`config.mk`:
```
export PLATFORM = asap7
export DESIGN_NAME = chan_fifo_bridge
export DESIGN_NICKNAME = d
export VERILOG_FILES = /design/src/rtl/chan_fifo_pkg.sv /design/src/rtl/fifo_fwft.sv /design/src/rtl/chan_fifo_bridge.sv
export SDC_FILE = /design/constraint.sdc
export NUM_CORES = 1
export LEC_CHECK = 0
export BUFFER_PORTS_ARGS = -buffer_cell BUFx4_ASAP7_75t_R
export CAP_MARGIN = 5
export CORE_MARGIN = 2.5
export CORE_UTILIZATION = 63
export CORNER = TC
export DETAILED_ROUTE_END_ITERATION = 12
export PLACE_DENSITY = 0.81
export SLEW_MARGIN = 20
export SYNTH_ARGS = -nofsm -noshare
export SYNTH_HDL_FRONTEND = slang
export SYNTH_HIERARCHICAL = 1
export SYNTH_MINIMUM_KEEP_SIZE = 0
export SYNTH_SLANG_ARGS = --single-unit
export TNS_END_PERCENT = 20
```
`constraint.sdc`:
```
# times in ps, capacitances in fF
create_clock -name clk_in -period 615 [get_ports clk_in]
set_clock_uncertainty 15 [all_clocks]
set_input_delay 92.25 -clock clk_in [delete_from_list [all_inputs] [get_ports clk_in]]
set_output_delay 92.25 -clock clk_in [all_outputs]
set_load 0.5 [all_outputs]
```
`src/rtl/chan_fifo_pkg.sv`:
```
// Shared constants for the channel FIFO bridge: address width, status byte
// layout and the command bits carried by a status-channel write.
// Latency: n/a (declarations only). Backpressure: n/a.
package chan_fifo_pkg;

    localparam int ADDR_W = 7;

    // Status byte layout returned by a status-channel read; bits [2:0] read as zero.
    localparam int ST_H2F_FULL  = 7;
    localparam int ST_H2F_EMPTY = 6;
    localparam int ST_F2H_FULL  = 5;
    localparam int ST_F2H_EMPTY = 4;
    localparam int ST_OVF       = 3;

    // Command bits in a status-channel write; other bits are don't-care.
    localparam int CMD_FLUSH_H2F = 0;
    localparam int CMD_FLUSH_F2H = 1;
    localparam int CMD_CLR_OVF   = 2;

    function automatic logic [7:0] pack_status(input logic h2f_full,
                                               input logic h2f_empty,
                                               input logic f2h_full,
                                               input logic f2h_empty,
                                               input logic ovf);
        logic [7:0] s;
        s               = '0;
        s[ST_H2F_FULL]  = h2f_full;
        s[ST_H2F_EMPTY] = h2f_empty;
        s[ST_F2H_FULL]  = f2h_full;
        s[ST_F2H_EMPTY] = f2h_empty;
        s[ST_OVF]       = ovf;
        return s;
    endfunction

endpackage

```
`src/rtl/fifo_fwft.sv`:
```
// First-word-fall-through FIFO with synchronous reset and synchronous flush.
// Latency: head_dat_out shows the oldest entry combinationally; a push is visible one edge later.
// Backpressure: push refused when full, pop refused when empty; full/empty come from registered count only.
// Ports: clk_in/reset_in clock and sync reset; flush_in empties on the next edge (beats push/pop);
//        push_in/push_dat_in write side; pop_in/head_dat_out read side; full_out/empty_out status.
module fifo_fwft #(
    parameter int WIDTH      = 8,
    parameter int DEPTH_LOG2 = 4
) (
    input  logic             clk_in,
    input  logic             reset_in,
    input  logic             flush_in,
    input  logic             push_in,
    input  logic [WIDTH-1:0] push_dat_in,
    input  logic             pop_in,
    output logic [WIDTH-1:0] head_dat_out,
    output logic             full_out,
    output logic             empty_out
);

    localparam int DEPTH = 1 << DEPTH_LOG2;

    logic [WIDTH-1:0]      mem_q [DEPTH];
    logic [DEPTH_LOG2-1:0] wr_ptr_q, wr_ptr_d;
    logic [DEPTH_LOG2-1:0] rd_ptr_q, rd_ptr_d;
    logic [DEPTH_LOG2:0]   cnt_q, cnt_d;
    logic                  push_ok;
    logic                  pop_ok;

    assign full_out     = (cnt_q == (DEPTH_LOG2 + 1)'(DEPTH));
    assign empty_out    = (cnt_q == '0);
    assign head_dat_out = mem_q[rd_ptr_q];

    // Acceptance looks only at registered full/empty, so a pop never frees
    // room for a push on the same edge.
    assign push_ok = push_in & ~full_out  & ~flush_in;
    assign pop_ok  = pop_in  & ~empty_out & ~flush_in;

    always_comb begin
        wr_ptr_d = wr_ptr_q;
        rd_ptr_d = rd_ptr_q;
        cnt_d    = cnt_q;
        if (flush_in) begin
            wr_ptr_d = '0;
            rd_ptr_d = '0;
            cnt_d    = '0;
        end else begin
            if (push_ok) wr_ptr_d = wr_ptr_q + DEPTH_LOG2'(1);
            if (pop_ok)  rd_ptr_d = rd_ptr_q + DEPTH_LOG2'(1);
            case ({push_ok, pop_ok})
                2'b10:   cnt_d = cnt_q + (DEPTH_LOG2 + 1)'(1);
                2'b01:   cnt_d = cnt_q - (DEPTH_LOG2 + 1)'(1);
                default: cnt_d = cnt_q;
            endcase
        end
    end

    always_ff @(posedge clk_in) begin
        if (reset_in) begin
            wr_ptr_q <= '0;
            rd_ptr_q <= '0;
            cnt_q    <= '0;
        end else begin
            wr_ptr_q <= wr_ptr_d;
            rd_ptr_q <= rd_ptr_d;
            cnt_q    <= cnt_d;
        end
    end

    // Storage needs no reset: an entry is only observable once the count covers it.
    always_ff @(posedge clk_in) begin
        if (push_ok) mem_q[wr_ptr_q] <= push_dat_in;
    end

endmodule

```
`src/rtl/chan_fifo_bridge.sv`:
```
// Bridges comm_fpga host channels to NUM_CHAN pairs of byte FIFOs (h2f and f2h) with per-pair status/control.
// Latency: host read data is combinational from the f2h head; host writes land in h2f one edge later.
// Backpressure: chanGotRoom_out/chanGotData_out low when the addressed data channel is full/empty; app side valid/ready.
// Ports: clk_in/reset_in; host side chanAddr_in, chanDataFromHost_in, chanWrite_in, chanGotRoom_out,
//        chanDataToHost_out, chanRead_in, chanGotData_out; app side h2fData_out/h2fValid_out/h2fReady_in
//        and f2hData_in/f2hValid_in/f2hReady_out, one byte lane / bit per channel.
module chan_fifo_bridge
    import chan_fifo_pkg::*;
#(
    parameter int                NUM_CHAN   = 2,
    parameter int                DEPTH_LOG2 = 4,
    parameter logic [ADDR_W-1:0] BASE_ADDR  = 7'h10
) (
    input  logic                  clk_in,
    input  logic                  reset_in,
    input  logic [ADDR_W-1:0]     chanAddr_in,
    input  logic [7:0]            chanDataFromHost_in,
    input  logic                  chanWrite_in,
    output logic                  chanGotRoom_out,
    output logic [7:0]            chanDataToHost_out,
    input  logic                  chanRead_in,
    output logic                  chanGotData_out,
    output logic [8*NUM_CHAN-1:0] h2fData_out,
    output logic [NUM_CHAN-1:0]   h2fValid_out,
    input  logic [NUM_CHAN-1:0]   h2fReady_in,
    input  logic [8*NUM_CHAN-1:0] f2hData_in,
    input  logic [NUM_CHAN-1:0]   f2hValid_in,
    output logic [NUM_CHAN-1:0]   f2hReady_out
);

    logic [NUM_CHAN-1:0] data_sel;
    logic [NUM_CHAN-1:0] stat_sel;
    logic [NUM_CHAN-1:0] h2f_full, h2f_empty, f2h_full, f2h_empty;
    logic [NUM_CHAN-1:0] h2f_push, h2f_flush, f2h_pop, f2h_flush;
    logic [NUM_CHAN-1:0] ovf_q, ovf_d;
    logic [7:0]          f2h_head [NUM_CHAN];

    // Channel i owns the address pair BASE_ADDR+2i (data) and BASE_ADDR+2i+1 (status).
    always_comb begin
        data_sel = '0;
        stat_sel = '0;
        for (int i = 0; i < NUM_CHAN; i++) begin
            data_sel[i] = (chanAddr_in == ADDR_W'(int'(BASE_ADDR) + 2 * i));
            stat_sel[i] = (chanAddr_in == ADDR_W'(int'(BASE_ADDR) + 2 * i + 1));
        end
    end

    for (genvar g = 0; g < NUM_CHAN; g++) begin : gen_chan
        assign h2f_push[g]  = data_sel[g] & chanWrite_in;
        assign f2h_pop[g]   = data_sel[g] & chanRead_in;
        assign h2f_flush[g] = stat_sel[g] & chanWrite_in & chanDataFromHost_in[CMD_FLUSH_H2F];
        assign f2h_flush[g] = stat_sel[g] & chanWrite_in & chanDataFromHost_in[CMD_FLUSH_F2H];

        fifo_fwft #(
            .WIDTH      (8),
            .DEPTH_LOG2 (DEPTH_LOG2)
        ) u_h2f (
            .clk_in       (clk_in),
            .reset_in     (reset_in),
            .flush_in     (h2f_flush[g]),
            .push_in      (h2f_push[g]),
            .push_dat_in  (chanDataFromHost_in),
            .pop_in       (h2fReady_in[g]),
            .head_dat_out (h2fData_out[8*g +: 8]),
            .full_out     (h2f_full[g]),
            .empty_out    (h2f_empty[g])
        );

        fifo_fwft #(
            .WIDTH      (8),
            .DEPTH_LOG2 (DEPTH_LOG2)
        ) u_f2h (
            .clk_in       (clk_in),
            .reset_in     (reset_in),
            .flush_in     (f2h_flush[g]),
            .push_in      (f2hValid_in[g]),
            .push_dat_in  (f2hData_in[8*g +: 8]),
            .pop_in       (f2h_pop[g]),
            .head_dat_out (f2h_head[g]),
            .full_out     (f2h_full[g]),
            .empty_out    (f2h_empty[g])
        );

        assign h2fValid_out[g] = ~h2f_empty[g];
        assign f2hReady_out[g] = ~f2h_full[g];
    end

    // Sticky overflow: a host byte offered to a full h2f FIFO is dropped and flagged.
    // Clear and set target different addresses, so they never collide.
    always_comb begin
        ovf_d = ovf_q;
        for (int i = 0; i < NUM_CHAN; i++) begin
            if (stat_sel[i] && chanWrite_in && chanDataFromHost_in[CMD_CLR_OVF]) ovf_d[i] = 1'b0;
            if (data_sel[i] && chanWrite_in && h2f_full[i])                      ovf_d[i] = 1'b1;
        end
    end

    always_ff @(posedge clk_in) begin
        if (reset_in) ovf_q <= '0;
        else          ovf_q <= ovf_d;
    end

    // Host-side mux: unmapped addresses read 0 and never stall the host.
    always_comb begin
        chanGotRoom_out    = 1'b1;
        chanGotData_out    = 1'b1;
        chanDataToHost_out = 8'h00;
        for (int i = 0; i < NUM_CHAN; i++) begin
            if (data_sel[i]) begin
                chanGotRoom_out    = ~h2f_full[i];
                chanGotData_out    = ~f2h_empty[i];
                chanDataToHost_out = f2h_head[i];
            end
            if (stat_sel[i]) begin
                chanDataToHost_out = pack_status(h2f_full[i], h2f_empty[i],
                                                 f2h_full[i], f2h_empty[i], ovf_q[i]);
            end
        end
    end

endmodule

```
`asap7_excerpts/config.mk`:
```
# Excerpt of asap7/config.mk
# The design's config.mk overrides what is set with ?=.
export DONT_USE_CELLS          = *x1p*_ASAP7* *xp*_ASAP7*
export DONT_USE_CELLS          += SDF* ICG*
export IO_PLACER_H             ?= M4
export IO_PLACER_V             ?= M5
export PLACE_DENSITY ?= 0.60
export MIN_ROUTING_LAYER       ?= M2
export MIN_CLK_ROUTING_LAYER   ?= M4
export MAX_ROUTING_LAYER       ?= M7
```
`asap7_excerpts/tech.lef`:
```
# Excerpt of asap7/lef/asap7_tech_1x_201209.lef
LAYER M1
  TYPE ROUTING ;
  DIRECTION VERTICAL ;
  PITCH 0.036 ;
  WIDTH 0.018 ;
END M1
LAYER M2
  TYPE ROUTING ;
  DIRECTION HORIZONTAL ;
  WIDTH 0.018 ;
  PITCH 0.045 0.036 ;
END M2
LAYER M3
  TYPE ROUTING ;
  DIRECTION VERTICAL ;
  PITCH 0.036 ;
  WIDTH 0.018 ;
END M3
LAYER M4
  TYPE ROUTING ;
  DIRECTION HORIZONTAL ;
  PITCH 0.048 ;
  WIDTH 0.024 ;
END M4
LAYER M5
  TYPE ROUTING ;
  DIRECTION VERTICAL ;
  PITCH 0.048 ;
  WIDTH 0.024 ;
END M5
LAYER M6
  TYPE ROUTING ;
  DIRECTION HORIZONTAL ;
  PITCH 0.064 ;
  WIDTH 0.032 ;
END M6
LAYER M7
  TYPE ROUTING ;
  DIRECTION VERTICAL ;
  PITCH 0.064 ;
  WIDTH 0.032 ;
  TYPE ROUTING ;
  DIRECTION VERTICAL ;
END M7
# Excerpt of asap7/lef/asap7sc7p5t_28_R_1x_220121a.lef
SITE asap7sc7p5t
  CLASS CORE ;
  SIZE 0.054 BY 0.270 ;
END asap7sc7p5t
```
`asap7_excerpts/setRC.tcl`:
```
# Excerpt of asap7/setRC.tcl
# Resistance in kohm and capacitance in fF, per um of wire. Final timing uses extracted values instead.
set_layer_rc -layer M2 -resistance 4.62311E-02 -capacitance 1.84542E-01
set_layer_rc -layer M3 -resistance 3.63251E-02 -capacitance 1.53955E-01
set_layer_rc -layer M4 -resistance 2.03083E-02 -capacitance 1.89434E-01
set_layer_rc -layer M5 -resistance 1.93005E-02 -capacitance 1.71593E-01
set_layer_rc -layer M6 -resistance 1.18619E-02 -capacitance 1.76146E-01
set_layer_rc -layer M7 -resistance 1.25311E-02 -capacitance 1.47030E-01
set_wire_rc -signal -resistance 3.23151E-02 -capacitance 1.73323E-01
set_wire_rc -clock -resistance 5.13971E-02 -capacitance 1.44549E-01
```
`asap7_excerpts/cells.lib`:
```
/* Excerpt of the cell library that the flow read, with its values unchanged. Cells: for some kinds
   of gate, the type with the most instances after synthesis of the first run. Some cells of the
   worst setup path after synthesis of the first run are included. Delay tables are given for some
   arcs of that path, cut to the rows and columns near its slews and loads. Of an arc's conditions,
   only those that set its delay on the path are kept. Units and nominal conditions, the same in
   each file, are given once. Other cells, attributes and tables are omitted. */
/* asap7/lib/NLDM/asap7sc7p5t_AO_RVT_TT_nldm_211120.lib.gz */
library (asap7sc7p5t_AO_RVT_TT_nldm_211120) {
  delay_model : table_lookup;
  capacitive_load_unit (1,ff);
  leakage_power_unit : "1pW";
  time_unit : "1ps";
  voltage_unit : "1V";
  input_threshold_pct_fall : 50;
  input_threshold_pct_rise : 50;
  nom_temperature : 25;
  nom_voltage : 0.7;
  output_threshold_pct_fall : 50;
  output_threshold_pct_rise : 50;
  slew_lower_threshold_pct_fall : 10;
  slew_lower_threshold_pct_rise : 10;
  slew_upper_threshold_pct_fall : 90;
  slew_upper_threshold_pct_rise : 90;
  operating_conditions (PVT_0P7V_25C) {
    process : 1;
    temperature : 25;
    voltage : 0.7;
  }
  lu_table_template (delay_template_7x7_x1) {
    variable_1 : input_net_transition;
    variable_2 : total_output_net_capacitance;
  }
  cell (AO211x2_ASAP7_75t_R) {
    area : 0.23328;
    pin (Y) {
      direction : output;
      function : "(A1 * A2) + (B) + (C)";
      timing () {
        related_pin : "C";
        timing_sense : positive_unate;
        timing_type : combinational;
        when : "(A1 * !A2 * !B)";
        cell_rise (delay_template_7x7_x1) {
          index_1 ("20, 40, 80");
          index_2 ("1.44, 2.88");
          values ( \
            "26.2996, 29.9172", \
            "32.4685, 36.096", \
            "41.2184, 45.1207" \
          );
        }
      }
    }
    pin (A1) {
      direction : input;
      capacitance : 0.904652;
      rise_capacitance : 0.889725;
      fall_capacitance : 0.904652;
    }
    pin (A2) {
      direction : input;
      capacitance : 0.85239;
      rise_capacitance : 0.844793;
      fall_capacitance : 0.85239;
    }
    pin (B) {
      direction : input;
      capacitance : 0.820134;
      rise_capacitance : 0.806436;
      fall_capacitance : 0.820134;
    }
    pin (C) {
      direction : input;
      capacitance : 0.859869;
      rise_capacitance : 0.859869;
      fall_capacitance : 0.858046;
    }
  }
  cell (AO21x1_ASAP7_75t_R) {
    area : 0.08748;
    leakage_power () {
      value : 121.333;
    }
    pin (Y) {
      direction : output;
      function : "(A1 * A2) + (B)";
    }
    pin (A1) {
      direction : input;
      capacitance : 0.556025;
      rise_capacitance : 0.556025;
      fall_capacitance : 0.547479;
    }
    pin (A2) {
      direction : input;
      capacitance : 0.57002;
      rise_capacitance : 0.57002;
      fall_capacitance : 0.56961;
    }
    pin (B) {
      direction : input;
      capacitance : 0.570737;
      rise_capacitance : 0.56451;
      fall_capacitance : 0.570737;
    }
  }
}
/* asap7/lib/NLDM/asap7sc7p5t_INVBUF_RVT_TT_nldm_220122.lib.gz */
library (asap7sc7p5t_INVBUF_RVT_TT_nldm_211120) {
  lu_table_template (delay_template_7x7_x1) {
    variable_1 : input_net_transition;
    variable_2 : total_output_net_capacitance;
  }
  cell (BUFx6f_ASAP7_75t_R) {
    area : 0.1458;
    pin (Y) {
      direction : output;
      function : "A";
      timing () {
        related_pin : "A";
        timing_sense : positive_unate;
        timing_type : combinational;
        cell_rise (delay_template_7x7_x1) {
          index_1 ("5, 10, 20, 40");
          index_2 ("2.88, 5.76, 11.52");
          values ( \
            "14.6889, 17.1104, 21.3629", \
            "16.4199, 18.8364, 23.095", \
            "19.7255, 22.1322, 26.3731", \
            "24.7103, 27.1907, 31.4782" \
          );
        }
      }
    }
    pin (A) {
      direction : input;
      capacitance : 1.20287;
      rise_capacitance : 1.20169;
      fall_capacitance : 1.20287;
    }
  }
  cell (INVx1_ASAP7_75t_R) {
    area : 0.04374;
    leakage_power () {
      value : 51.1588;
    }
    pin (Y) {
      direction : output;
      function : "!A";
      timing () {
        related_pin : "A";
        timing_sense : negative_unate;
        timing_type : combinational;
        cell_rise (delay_template_7x7_x1) {
          index_1 ("20, 40");
          index_2 ("0.72, 1.44, 2.88");
          values ( \
            "11.5932, 15.2686, 21.1646", \
            "15.6899, 20.6986, 28.2361" \
          );
        }
      }
    }
    pin (A) {
      direction : input;
      capacitance : 0.619928;
      rise_capacitance : 0.619928;
      fall_capacitance : 0.619647;
    }
  }
}
/* asap7/lib/NLDM/asap7sc7p5t_OA_RVT_TT_nldm_211120.lib.gz */
library (asap7sc7p5t_OA_RVT_TT_nldm_211120) {
  cell (OA21x2_ASAP7_75t_R) {
    area : 0.10206;
    leakage_power () {
      value : 177.822;
    }
    pin (Y) {
      direction : output;
      function : "(A1 * B) + (A2 * B)";
    }
    pin (A1) {
      direction : input;
      capacitance : 0.554684;
      rise_capacitance : 0.547145;
      fall_capacitance : 0.554684;
    }
    pin (A2) {
      direction : input;
      capacitance : 0.584891;
      rise_capacitance : 0.583924;
      fall_capacitance : 0.584891;
    }
    pin (B) {
      direction : input;
      capacitance : 0.572654;
      rise_capacitance : 0.572654;
      fall_capacitance : 0.565111;
    }
  }
}
/* asap7/lib/NLDM/asap7sc7p5t_SEQ_RVT_TT_nldm_220123.lib */
library (asap7sc7p5t_SEQ_RVT_TT_nldm_220123) {
  cell (DFFHQNx1_ASAP7_75t_R) {
    area : 0.2916;
    leakage_power () {
      value : 229.737;
    }
    pin (QN) {
      direction : output;
      function : "IQN";
    }
    pin (CLK) {
      direction : input;
      capacitance : 0.474736;
      rise_capacitance : 0.474467;
      fall_capacitance : 0.474736;
    }
    pin (D) {
      direction : input;
      capacitance : 0.558822;
      rise_capacitance : 0.558822;
      fall_capacitance : 0.555706;
    }
    ff (IQN,IQNN) {
      clocked_on : "CLK";
      next_state : "!D";
    }
  }
}
/* asap7/lib/NLDM/asap7sc7p5t_SIMPLE_RVT_TT_nldm_211120.lib.gz */
library (asap7sc7p5t_SIMPLE_RVT_TT_nldm_211120) {
  lu_table_template (delay_template_7x7_x1) {
    variable_1 : input_net_transition;
    variable_2 : total_output_net_capacitance;
  }
  cell (AND2x2_ASAP7_75t_R) {
    area : 0.08748;
    pin (Y) {
      direction : output;
      function : "(A * B)";
      timing () {
        related_pin : "A";
        timing_sense : positive_unate;
        timing_type : combinational;
        cell_rise (delay_template_7x7_x1) {
          index_1 ("5, 10, 20, 40");
          index_2 ("1.44, 2.88, 5.76");
          values ( \
            "19.6216, 23.2398, 29.5261", \
            "20.8447, 24.452, 30.7625", \
            "23.1758, 26.7769, 33.0713", \
            "27.0086, 30.6699, 37.0588" \
          );
        }
      }
    }
    pin (A) {
      direction : input;
      capacitance : 0.483326;
      rise_capacitance : 0.483326;
      fall_capacitance : 0.470103;
    }
    pin (B) {
      direction : input;
      capacitance : 0.526322;
      rise_capacitance : 0.526025;
      fall_capacitance : 0.526322;
    }
  }
  cell (FAx1_ASAP7_75t_R) {
    area : 0.20412;
    pin (CON) {
      direction : output;
      function : "(!A * !B) + (!A * !CI) + (!B * !CI)";
      timing () {
        related_pin : "B";
        timing_sense : negative_unate;
        timing_type : combinational;
        when : "(A * !CI)";
        cell_fall (delay_template_7x7_x1) {
          index_1 ("20, 40, 80");
          index_2 ("0.72, 1.44");
          values ( \
            "20.4718, 24.7767", \
            "26.1427, 31.0518", \
            "34.0301, 40.6195" \
          );
        }
      }
    }
    pin (SN) {
      direction : output;
      function : "(A * B * !CI) + (A * !B * CI) + (!A * B * CI) + (!A * !B * !CI)";
    }
    pin (A) {
      direction : input;
      capacitance : 1.82696;
      rise_capacitance : 1.82329;
      fall_capacitance : 1.82696;
    }
    pin (B) {
      direction : input;
      capacitance : 1.99671;
      rise_capacitance : 1.99586;
      fall_capacitance : 1.99671;
    }
    pin (CI) {
      direction : input;
      capacitance : 1.49446;
      rise_capacitance : 1.4923;
      fall_capacitance : 1.49446;
    }
  }
  cell (NAND2x1_ASAP7_75t_R) {
    area : 0.08748;
    leakage_power () {
      value : 91.2355;
    }
    pin (Y) {
      direction : output;
      function : "(!A) + (!B)";
    }
    pin (A) {
      direction : input;
      capacitance : 0.990183;
      rise_capacitance : 0.990183;
      fall_capacitance : 0.953971;
    }
    pin (B) {
      direction : input;
      capacitance : 0.990331;
      rise_capacitance : 0.988843;
      fall_capacitance : 0.990331;
    }
  }
  cell (OR3x1_ASAP7_75t_R) {
    area : 0.08748;
    pin (Y) {
      direction : output;
      function : "(A) + (B) + (C)";
      timing () {
        related_pin : "A";
        timing_sense : positive_unate;
        timing_type : combinational;
        cell_rise (delay_template_7x7_x1) {
          index_1 ("5, 10, 20, 40");
          index_2 ("0.72, 1.44, 2.88, 5.76");
          values ( \
            "13.3047, 16.365, 22.1807, 33.5956", \
            "14.9804, 18.0349, 23.8598, 35.2833", \
            "17.8554, 20.9173, 26.7486, 38.197", \
            "21.6362, 24.7738, 30.6284, 42.1631" \
          );
        }
      }
    }
    pin (A) {
      direction : input;
      capacitance : 0.591509;
      rise_capacitance : 0.591509;
      fall_capacitance : 0.589412;
    }
    pin (B) {
      direction : input;
      capacitance : 0.553062;
      rise_capacitance : 0.541743;
      fall_capacitance : 0.553062;
    }
    pin (C) {
      direction : input;
      capacitance : 0.553348;
      rise_capacitance : 0.540973;
      fall_capacitance : 0.553348;
    }
  }
}
```
# ---- The excerpt's cells in the synthesized netlist of the first run
# cell count area_um2
set synth_cell_usage {}
lappend synth_cell_usage {DFFHQNx1 582 169.711}
lappend synth_cell_usage {NAND2x1 549 48.027}
lappend synth_cell_usage {INVx1 297 12.991}
lappend synth_cell_usage {AO21x1 296 25.894}
lappend synth_cell_usage {OA21x2 258 26.331}
lappend synth_cell_usage {OR3x1 88 7.698}
lappend synth_cell_usage {AND2x2 57 4.986}
lappend synth_cell_usage {BUFx6f 42 6.124}
lappend synth_cell_usage {FAx1 8 1.633}
lappend synth_cell_usage {AO211x2 4 0.933}
lappend synth_cell_usage {{types not in the excerpt (32)} 1100 112.878}
lappend synth_cell_usage {total 3281 417.207}

# ---- Worst setup path after synthesis of the first run, arc by arc
# Ideal clock, no wire load.
dict set report synth_launch {
  kind {in2reg}
  input_arrival_ps 92.2
}
# cell pins edge_in_out input_slew_ps fanout load_fF arc_delay_ps
set synth_arcs {}
lappend synth_arcs {BUFx6f A->Y rise->rise 0.0 9 7.76 16.9}
lappend synth_arcs {AND2x2 A->Y rise->rise 15.7 1 0.57 20.0}
lappend synth_arcs {AND4x2 D->Y rise->rise 8.2 6 3.15 41.9}
lappend synth_arcs {AND3x1 C->Y rise->rise 24.8 1 0.53 25.8}
lappend synth_arcs {BUFx2 A->Y rise->rise 11.6 6 5.01 27.3}
lappend synth_arcs {AO211x2 C->Y rise->rise 25.8 4 2.68 31.2}
lappend synth_arcs {BUFx6f A->Y rise->rise 18.7 10 5.76 21.7}
lappend synth_arcs {AND2x2 B->Y rise->rise 12.9 2 2.98 25.7}
lappend synth_arcs {FAx1 CI->CON rise->fall 18.8 2 1.17 21.2}
lappend synth_arcs {INVx1 A->Y fall->rise 30.6 2 2.45 22.9}
lappend synth_arcs {FAx1 B->CON rise->fall 28.4 2 1.21 26.0}
lappend synth_arcs {INVx1 A->Y fall->rise 31.0 1 0.59 13.1}
lappend synth_arcs {OR3x1 A->Y rise->rise 14.3 2 1.56 19.7}
lappend synth_arcs {AND4x1 D->Y rise->rise 17.2 1 0.56 30.7}
lappend synth_arcs {AO21x1 B->Y rise->rise 13.6 1 0.56 15.9}
dict set report synth_path_end {
  t_arrival_ps 452.2
  t_required_ps 580.5
  slack_ps 128.3
}

==> impl_metrics.toml, run 1 <==
[cts]
cts_buffer_depth = 3
cts_sinks = 582
numCtsBuffers = 30
cts.root.buffer_cell = "BUFx8"
htreeDepth = 1
insertion_delay_ps = 103
path_clk_slew_ps = 18
cts_tree = "built"

[worst_setup_path]
worstReg2RegEnd = "gen_chan[1].u_h2f/mem_q[10][0]"
end_kind = "output port"
reg2reg_from = "gen_chan[1].u_h2f/cnt_q[3]"
crit_fanout = 21
crit_arrival_ps = 493
r2r_cells = 5
r2r_setup_slack_ps = 198
critPathLaunchType = "flip-flop"
path_class = "reg -> out"
cp-endpoint = "chanDataToHost_out[5]"
cp.required_ps = 508

[drt]
via_per_inst = 7.92
drt-total-wl_um = 7830
post_drt_wl_per_cell_um = 2.32
ant_nets = 0
vias = 26795
drtIter0Drc = 664
drc = 0
drt-pass1-iter-count = 4

[logic_synthesis]
netlist_area_sq_um = 417
async_flop_share_pct = 0
synth_top_area_share_pct = 40.7
synth_area_leaders = "DFFHQNx1 41%, NAND2x1 12%, OA211x2 6.5%"
synth-warning-count = 36
synth_fp_nets = 3328
synth_area_leader_cell = "DFFHQNx1"
syn_inst = 3281
synth_cell_types = 42
synth_top_flop_cell = "DFFHQNx1"
ys_seq_area_share_pct = 40.7
ys_seq_elements = 582
avgSynthCellArea_sq_um = 0.127

[global_routing]
top_usage_layer = "M2"
grt_use_m3_pct = 20.6
grt_max_degree = 71
track_usage_pct = 9.68
gr-total-overflow = 0
m4_usage_pct = 1.65
grt_pass1_wl_um = 12300
m2_usage_pct = 22.9
grt_pass1_vias = 24220

[floorplan]
core_area_sq_um = 651
rows = 94
die_h_um = 30.7
io_pins = 69
initial_core_util_pct = 64.1
die_w_um = 30.7
die_area_sq_um = 945

[placed_design]
placed_cell_area_sq_um = 406
dp_cells = 3321
gp_congestion = 0.564
dp_slack_ps = 71.8
place_hpwl_um = 5200
port_buffers = 68

[worst_hold_path]
hold_path.class = "in -> reg"

[layout]
diodes = 0
area_growth_pct = 0.587
num-nets-final = 3169
drive_gt1_share_pct = 26.1
fin_cells = 3382
final_area_sq_um = 420

[timing]
hold_viol = 0
fmax_mhz = 1670
fin_tns_setup_ps = 0
min_period_over_period_pct = 97.6
worst_slack_ps = 14.9
rsz0062_at_grt = "false"
setup_viol = 0
worst_pin_slew_ps = 237
period_needed_ps = 600
finalMaxSlewViolations = 0
relSlewSlack_pct = 25.8

[power]
p_leak_uw = 0.400
vdd_drop_max_v = 0.00376
power_density_mw_per_mm2 = 7000

[run_status]
run_status = "completed"

[job]
drv_cap = 0
## metrics by stage
stage	total power, uW	hold WS, ps	utilization (%)
6_report	2940	15.7	64.5
3_3_place_gp	2160	36.6	62.4
3_5_place_dp	2170	36.8	62.4
2_1_floorplan	2060	34.6	-
4_1_cts	2940	7.47	64.4
5_1_grt	3010	7.58	64.5
## routing by layer
metal	routed length, um	up-vias
M7	0	-
M4	748	113
M6	0	0
M5	168	0
M3	3960	1459
M2	2960	14712
M1	-	10511
## critical path: stages, from the launching register on
cell	delay [ps]
DFFHQNx2	61
INVx1	82
BUFx3	55
OAI21x1	13
AO21x1	24
AO21x1	22
AO21x1	22
AND3x1	19
OA21x2	23
AO221x1	34
BUFx4	28
## area by class of cell
class                   count  area, sq um
repair buffers             96         9.72
clock buffers              48         12.0
inverters                 300         13.2
flip-flops and latches    582          170
clock inverters             8        0.948
well taps                 236         6.88
fillers                  3296          231
multi-input cells        2112          207
## cell usage in the layout (no fill, tap or decap), drive strengths merged
master / Yosys / layout
DFFHQN: 582 / 582
NAND2: 552 / 552
AO21: 336 / 336
INV: 300 / 307
OA21: 258 / 258
OA211: 232 / 232
NOR2: 231 / 231
BUF: 287 / 144
OAI21: 107 / 107
OR3: 90 / 90
AND3: 80 / 80
AND2: 57 / 57
OR2: 32 / 32
AND4: 31 / 31
OR5: 20 / 20
OR4: 19 / 19
XNOR2: 17 / 17
AND5: 10 / 10
FA: 8 / 8
NAND3: 5 / 5
NOR3: 5 / 5
AO32: 4 / 4
AO211: 4 / 4
AOI211: 4 / 4
XOR2: 4 / 4
AOI22: 2 / 2
AOI21: 2 / 2
AO221: 1 / 1
AO22: 1 / 1
CKINVDC: 0 / 1
## logic make-up (layout without fill, tap and decap cells)
kind of cell             count (synthesis)  in the layout  synth area share (%)
buffers and inverters                  587            452                  9.69
adder cells (fa/ha/maj)                  8              8                 0.391
XOR/XNOR                                21             21                 0.821
AND/OR/NAND/NOR                       1132           1132                  24.7
AO/OA/AOI/OAI                          951            951                  23.7
flip-flops                             582            582                  40.7
## registers in the layout (all words and copies together) (netlist names), named ones only
register	count
gen_chan.u_f2h/rd_ptr_q	8
gen_chan.u_h2f/cnt_q	10
gen_chan.u_f2h/wr_ptr_q	8
gen_chan.u_h2f/rd_ptr_q	8
gen_chan.u_h2f/wr_ptr_q	8
gen_chan.u_h2f/mem_q	256
ovf_q	2
gen_chan.u_f2h/mem_q	256
gen_chan.u_f2h/cnt_q	10
## worst min-delay path by stage
stage                                   start                             end  slack, ps  cells after the start
5_1_grt                          chanWrite_in                        ovf_q[1]          8                      3
2_1_floorplan  gen_chan[1].u_h2f/mem_q[10][5]  gen_chan[1].u_h2f/mem_q[10][5]         35                      1
6_report                         chanWrite_in                        ovf_q[1]         16                      3
3_3_place_gp    gen_chan[0].u_f2h/mem_q[5][2]   gen_chan[0].u_f2h/mem_q[5][2]         37                      1
4_1_cts                          chanWrite_in                        ovf_q[1]          7                      3
3_5_place_dp   gen_chan[1].u_h2f/mem_q[10][4]  gen_chan[1].u_h2f/mem_q[10][4]         37                      1
## synth_stat cells (3+ instances only)
library cell    n
OA211x2       232
NOR2x1        230
AND4x1         25
INVx2           3
XOR2x2          4
AOI211x1        4
BUFx4f          6
NAND2x1       549
AND5x2          8
INVx1         297
AND4x2          6
OR4x1          19
BUFx12f        12
XNOR2x2        13
AO211x2         4
XNOR2x1         4
OA21x2        258
BUFx3          52
BUFx2         175
NAND2x2         3
AND2x2         57
OR3x1          88
AO21x1        296
OR2x2          32
OAI21x1       107
DFFHQNx1      582
BUFx6f         42
AO21x2         40
OR5x1          20
FAx1            8
NAND3x1         5
AO32x1          4
AND3x1         80
NOR3x1          4
## power by group
| group | switching [uW] | total (uW) | leakage [uW] | internal (uW) |
|---|---|---|---|---|
| clock | 386 | 798 | 0.0193 | 412 |
| combinational | 333 | 735 | 0.254 | 402 |
| sequential | 107 | 1400 | 0.127 | 1300 |
| total | 826 | 2940 | 0.400 | 2110 |
## repair_timing
item / 4_1_cts / 5_1_grt
hold buffers: 1 / 0
endpoints found under the hold margin: 1 / 0
gates resized for setup: 0 / 0
setup endpoints to repair: 0 / 1
setup buffers: 0 / 4
Power figures use the tool's default switching activity.
==> run 2, diff against run 1 <==
Settings changed: SYNTH_HIERARCHICAL 1 to not set, SYNTH_MINIMUM_KEEP_SIZE 0 to not set.
==> impl_metrics.toml, run 2 <==
[drt]
vias = 26754
drtIter0Drc = 538
drt-pass1-iter-count = 4
drt-total-wl_um = 7770
ant_nets = 0
post_drt_wl_per_cell_um = 2.30
drc = 0
via_per_inst = 7.94

[logic_synthesis]
ys_seq_area_share_pct = 41.1
synth_xor_area_share_pct = 1.01
ys_seq_elements = 582
syn_inst = 3272
synth_cell_types = 37
netlist_area_sq_um = 413
synth_fp_nets = 3317
synth-compound-area-share_pct = 23.7
synth_area_leader_cell = "DFFHQNx1"
synth_top_area_share_pct = 41.1
synth-warning-count = 1
yosys.area_share.simple_pct = 24.6
synth_common_cells = "650 x NAND2x1, 582 x DFFHQNx1, 454 x OA21x2"
async_flop_share_pct = 0
synth_top_flop_cell = "DFFHQNx1"
avgSynthCellArea_sq_um = 0.126
synth_area_leaders = "DFFHQNx1 41%, NAND2x1 14%, OA21x2 11%"
synth_adder_area_share_pct = 0.296
yosysMostFrequentCell = "NAND2x1"
synth_comb_area_leader = "simple AND/OR/NAND/NOR gates"

[layout]
drive_gt1_share_pct = 30.8
most-common-layout-cells = "650 x NAND2x1, 576 x DFFHQNx1, 454 x OA21x2"
final_common_cell = "NAND2x1"
reg_top3 = "gen_chan.u_f2h.mem_q (256), gen_chan.u_h2f.mem_q (256)"
diodes = 0
area_growth_pct = 1.58
num-nets-final = 3155

[timing]
hold_viol = 0
min_period_over_period_pct = 101
fmax_mhz = 1610
worst_slack_ps = -8.01
worst_pin_slew_ps = 271
whs_ps = 15.1
period_needed_ps = 623
finalMaxSlewViolations = 0
rsz0062_at_grt = "false"
setup_viol = 4
relSlewSlack_pct = 15.3

[worst_setup_path]
cp.required_ps = 508
crit_fanout = 125
crit_slowest_cell = "OA211x2"
crit_arrival_ps = 516
slowest_delay_ps = 81
end_kind = "output port"
crit_chain = "BUFx10 -> OA211x2 -> OR3x1 -> AND3x1 -> OA21x2 -> OR3x1 -> BUFx4"
critPathBufInv = 2
crit_family = "compound AO/OA/AOI/OAI gates"
crit_top_cell = "OR3x1"
path_class = "reg -> out"
critPathLaunchType = "flip-flop"

[power]
vdd_drop_max_v = 0.00309
p_leak_uw = 0.403
power_density_mw_per_mm2 = 6930

[floorplan]
die_w_um = 30.6
io_pins = 69
rows = 94
initial_core_util_pct = 63.7
die_h_um = 30.6
core_area_sq_um = 648
die_area_sq_um = 937

[cts]
insertion_delay_ps = 105
cts.root.buffer_cell = "BUFx8"
cts_buffer_depth = 3
cts_resized = 0
path_clk_slew_ps = 17
numCtsBuffers = 31
cts_sinks = 582
htreeDepth = 1
cts_tree = "built"

[run_status]
run_status = "complete, but fails checks"
violations = "setup timing"

[global_routing]
grt_max_degree = 126
track_usage_pct = 9.62
grt_pass1_vias = 23917
gr-total-overflow = 0
grt_pass1_wl_um = 12100

[placed_design]
gp_congestion = 0.571
dp_slack_ps = 98.5
port_buffers = 68
place_hpwl_um = 5090

[job]
drv_cap = 0

[worst_hold_path]
hold_path.class = "in -> reg"
-- run 2: cell types whose count changed after synthesis, moves of 14 or more --
cell / change
AND4x1: -14
OAI21x1: -85
INVx1: +24
AO21x2: -30
BUFx3: +19
NAND2x1: +101
AO21x1: -113
NOR2x1: -109
OR3x1: +40
AND3x1: -15
OR2x2: -17
OA211x2: +18
OA21x2: +196
-- run 2: stage by stage --
stage               util (%)  setup TNS (ps)  power [uW]  std cells  instance area (sq um)
CTS                     64.7               0        2910       3370                    420
global route            64.7               0        2980       3370                    420
floorplan                  -               0        1970       3272                    413
detailed placement      62.4               0        2070       3312                    405
finish                  64.7           -20.3        2910       3370                    420
global placement        62.4               0        2060       3312                    405
-- run 2: final cells by class --
class                           count  area [sq um]
Sequential cell                   582           170
Clock buffer                       50          13.8
Inverter                          322          14.1
Fill cell                        3238           229
Tap cell                          236          6.88
Timing Repair Buffer               86          8.85
Multi-Input combinational cell   2087           205
Clock inverter                      7          1.17
-- run 2: logic make-up after synthesis --
kind of cell	Yosys count
fa+ha+maj	6
simple gates	1113
compound gates	942
flops	582
buf+inv	603
xor+xnor	26
-- run 2: what timing repair did --
| item | CTS | global route |
|---|---|---|
| hold buffers | 1 | 0 |
| setup buffers | 0 | 0 |
| hold endpoints to repair | 1 | 0 |
-- run 2: power by group --
group | total (uW) | internal (uW) | leakage [uW] | switching, uW
Clock | 876 | 480 | 0.0224 | 396
Combinational | 682 | 381 | 0.253 | 301
Sequential | 1350 | 1270 | 0.127 | 79.1
Total | 2910 | 2130 | 0.403 | 776
-- run 2: final timing paths --
check        cells after the start  slack [ps]                          start                    endpoint
max                              7          -8                      flip-flop       chanDataToHost_out[6]
min                              3          15                       reset_in                    ovf_q[1]
max reg2reg                     11         158     gen_chan[1].u_h2f.cnt_q[3]  gen_chan[1].u_h2f.cnt_q[3]
min reg2reg                      2          44  gen_chan[0].u_f2h.rd_ptr_q[2]                   flip-flop
-- run 2: worst reg2reg max path, delay by kind of cell, from the launching register on --
kind,cells,stage delay [ps]
XOR/XNOR,1,29
adder cells (fa/ha/maj),2,90
buffers and inverters,2,41
AO/OA/AOI/OAI,4,152
AND/OR/NAND/NOR,2,54
flip-flops,1,65
-- run 2: per-layer routing --
layer  part of all wire (%)  GRT usage (%)  routed length, um  vias to the layer above
M2                       39           23.1               3010                    14737
M3                       50           20.2               3860                     1379
M1                        -              -                  -                    10518
M5                      2.9           1.79                222                        0
M7                        0              0                  0                        -
M6                        0              0                  0                        0
M4                      8.7           1.37                677                      120
==> run 3, diff against run 2 <==
Clock period 615 ps to 590 ps, I/O delays scaled along.
==> impl_metrics.toml, run 3 (synthesis gave the netlist of run 2 again) <==
[drt]
drt-total-wl_um = 7720
drtIter0Drc = 588
via_per_inst = 7.92
post_drt_wl_per_cell_um = 2.29
wl_m4_um = 651
vias = 26669
ant_nets = 0
drc = 0
wl_m2_um = 2960
wl_m3_um = 3920
drt-pass1-iter-count = 4

[floorplan]
initial_core_util_pct = 63.7
die_w_um = 30.6
die_h_um = 30.6
die_area_sq_um = 937
rows = 94
core_area_sq_um = 648
io_pins = 69

[layout]
final_common_cell = "NAND2x1"
num-nets-final = 3154
most-common-layout-cells = "650 x NAND2x1, 576 x DFFHQNx1, 454 x OA21x2"
fin_cells = 3368
drive_gt1_share_pct = 30.8
area_growth_pct = 1.30
diodes = 0
fillCellCount = 3200
reg_top3 = "gen_chan.u_f2h.mem_q (256), gen_chan.u_h2f.mem_q (256)"

[timing]
finalMaxSlewViolations = 0
setup_viol = 2
worst_slack_ps = -9.37
min_period_over_period_pct = 102
fmax_mhz = 1670
hold_viol = 0
relSlewSlack_pct = 31.0
worst_pin_slew_ps = 221
period_needed_ps = 599
rsz0062_at_grt = "false"

[worst_setup_path]
cp.required_ps = 487
path_class = "reg -> out"
r2r_cells = 11
crit_arrival_ps = 496
end_kind = "output port"
r2r_setup_slack_ps = 120
reg2reg_from = "gen_chan[1].u_h2f.cnt_q[2]"
critPathLaunchType = "flip-flop"
worstReg2RegEnd = "gen_chan[1].u_h2f.cnt_q[3]"
crit_fanout = 64

[cts]
cts_buffer_depth = 3
path_clk_slew_ps = 17
numCtsBuffers = 31
cts_tree = "built"
htreeDepth = 1
cts_sinks = 582
post-cts-setup-buffer-count = 0
insertion_delay_ps = 104
cts.root.buffer_cell = "BUFx8"

[power]
p_leak_uw = 0.402
finalPower_uw = 2970
power_density_mw_per_mm2 = 7090
vdd_drop_max_v = 0.00354

[placed_design]
gp_congestion = 0.562
port_buffers = 68
place_hpwl_um = 5040
dp_cells = 3310

[global_routing]
grt_pass1_vias = 24030
gr-total-overflow = 0
grt_max_degree = 128
grt_pass1_wl_um = 12100
track_usage_pct = 9.53

[worst_hold_path]
min_from = "reset_in"
hold_path.class = "in -> reg"
hold_end = "ovf_q[1]"
hold_depth = 3

[run_status]
violations = "setup timing"
run_status = "complete, but fails checks"

[job]
drv_cap = 0
[run 3: cell count changes in the layout (fill, tap and decap cells not counted), sizes merged]
cell | previous run | this run
CKINVDC | 2 | 1
INV | 327 | 326
[run 3: worst max path at each step]
| stage | start | to | slack (ps) |
|---|---|---|---|
| after floorplan | chanAddr_in[1] | gen_chan[1].u_h2f.cnt_q[3] | 121 |
| after global placement | chanAddr_in[3] | gen_chan[1].u_h2f.cnt_q[3] | 53 |
| after detailed placement | chanAddr_in[0] | gen_chan[1].u_h2f.cnt_q[3] | 42 |
| after CTS | flip-flop | chanDataToHost_out[6] | 4 |
| after global routing | flip-flop | chanDataToHost_out[6] | 3 |
| final | flip-flop | chanDataToHost_out[6] | -9 |
[run 3: final cells by class]
class,instances,area [sq um],share of cell area [%]
timing repair buffer,85,9.29,2.22
tap,236,6.88,1.64
multi-input combinational,2087,205,49.0
clock inverter,5,0.671,0.160
sequential,582,170,40.6
clock buffer,51,12.7,3.02
inverter,322,14.1,3.38
[run 3: critical path, stage by stage, from the launching register on]
cell and delay, ps:
DFFHQNx3 83, BUFx24 38, OA211x2 62, OR3x1 36, OA211x2 40, OA21x2 24
OR3x1 35, BUFx4 30
[run 3: repair_timing]
action,4_1_cts,5_1_grt
hold buffers,1,0
setup endpoints to repair,0,8
gates resized for setup,0,5
endpoints found under the hold margin,1,0
[run 3: power by group]
group / switching (uW) / internal [uW]
Sequential: 80.2 / 1320
Combinational: 315 / 397
Clock: 402 / 448
[run 3: metrics by stage]
| step | util, % | cell area, sq um | hold slack, ps | setup TNS (ps) | setup WS (ps) |
|---|---|---|---|---|---|
| 2_1_floorplan | - | 413 | 48.6 | 0 | 121 |
| 3_3_place_gp | 62.4 | 404 | 49.1 | 0 | 53.5 |
| 3_5_place_dp | 62.4 | 404 | 49.4 | 0 | 42.2 |
| 4_1_cts | 64.5 | 418 | 5.25 | 0 | 3.80 |
| 5_1_grt | 64.6 | 418 | 4.73 | 0 | 2.78 |
| 6_report | 64.6 | 418 | 11.0 | -13.4 | -9.37 |
[run 3: metal layers]
| metal | GRT usage (%) | vias to the layer above |
|---|---|---|
| M7 | 0 | - |
| M6 | 0 | 0 |
| M5 | 1.56 | 2 |
| M4 | 1.47 | 122 |
| M3 | 20.5 | 1309 |
| M2 | 22.5 | 14722 |
| M1 | - | 10514 |
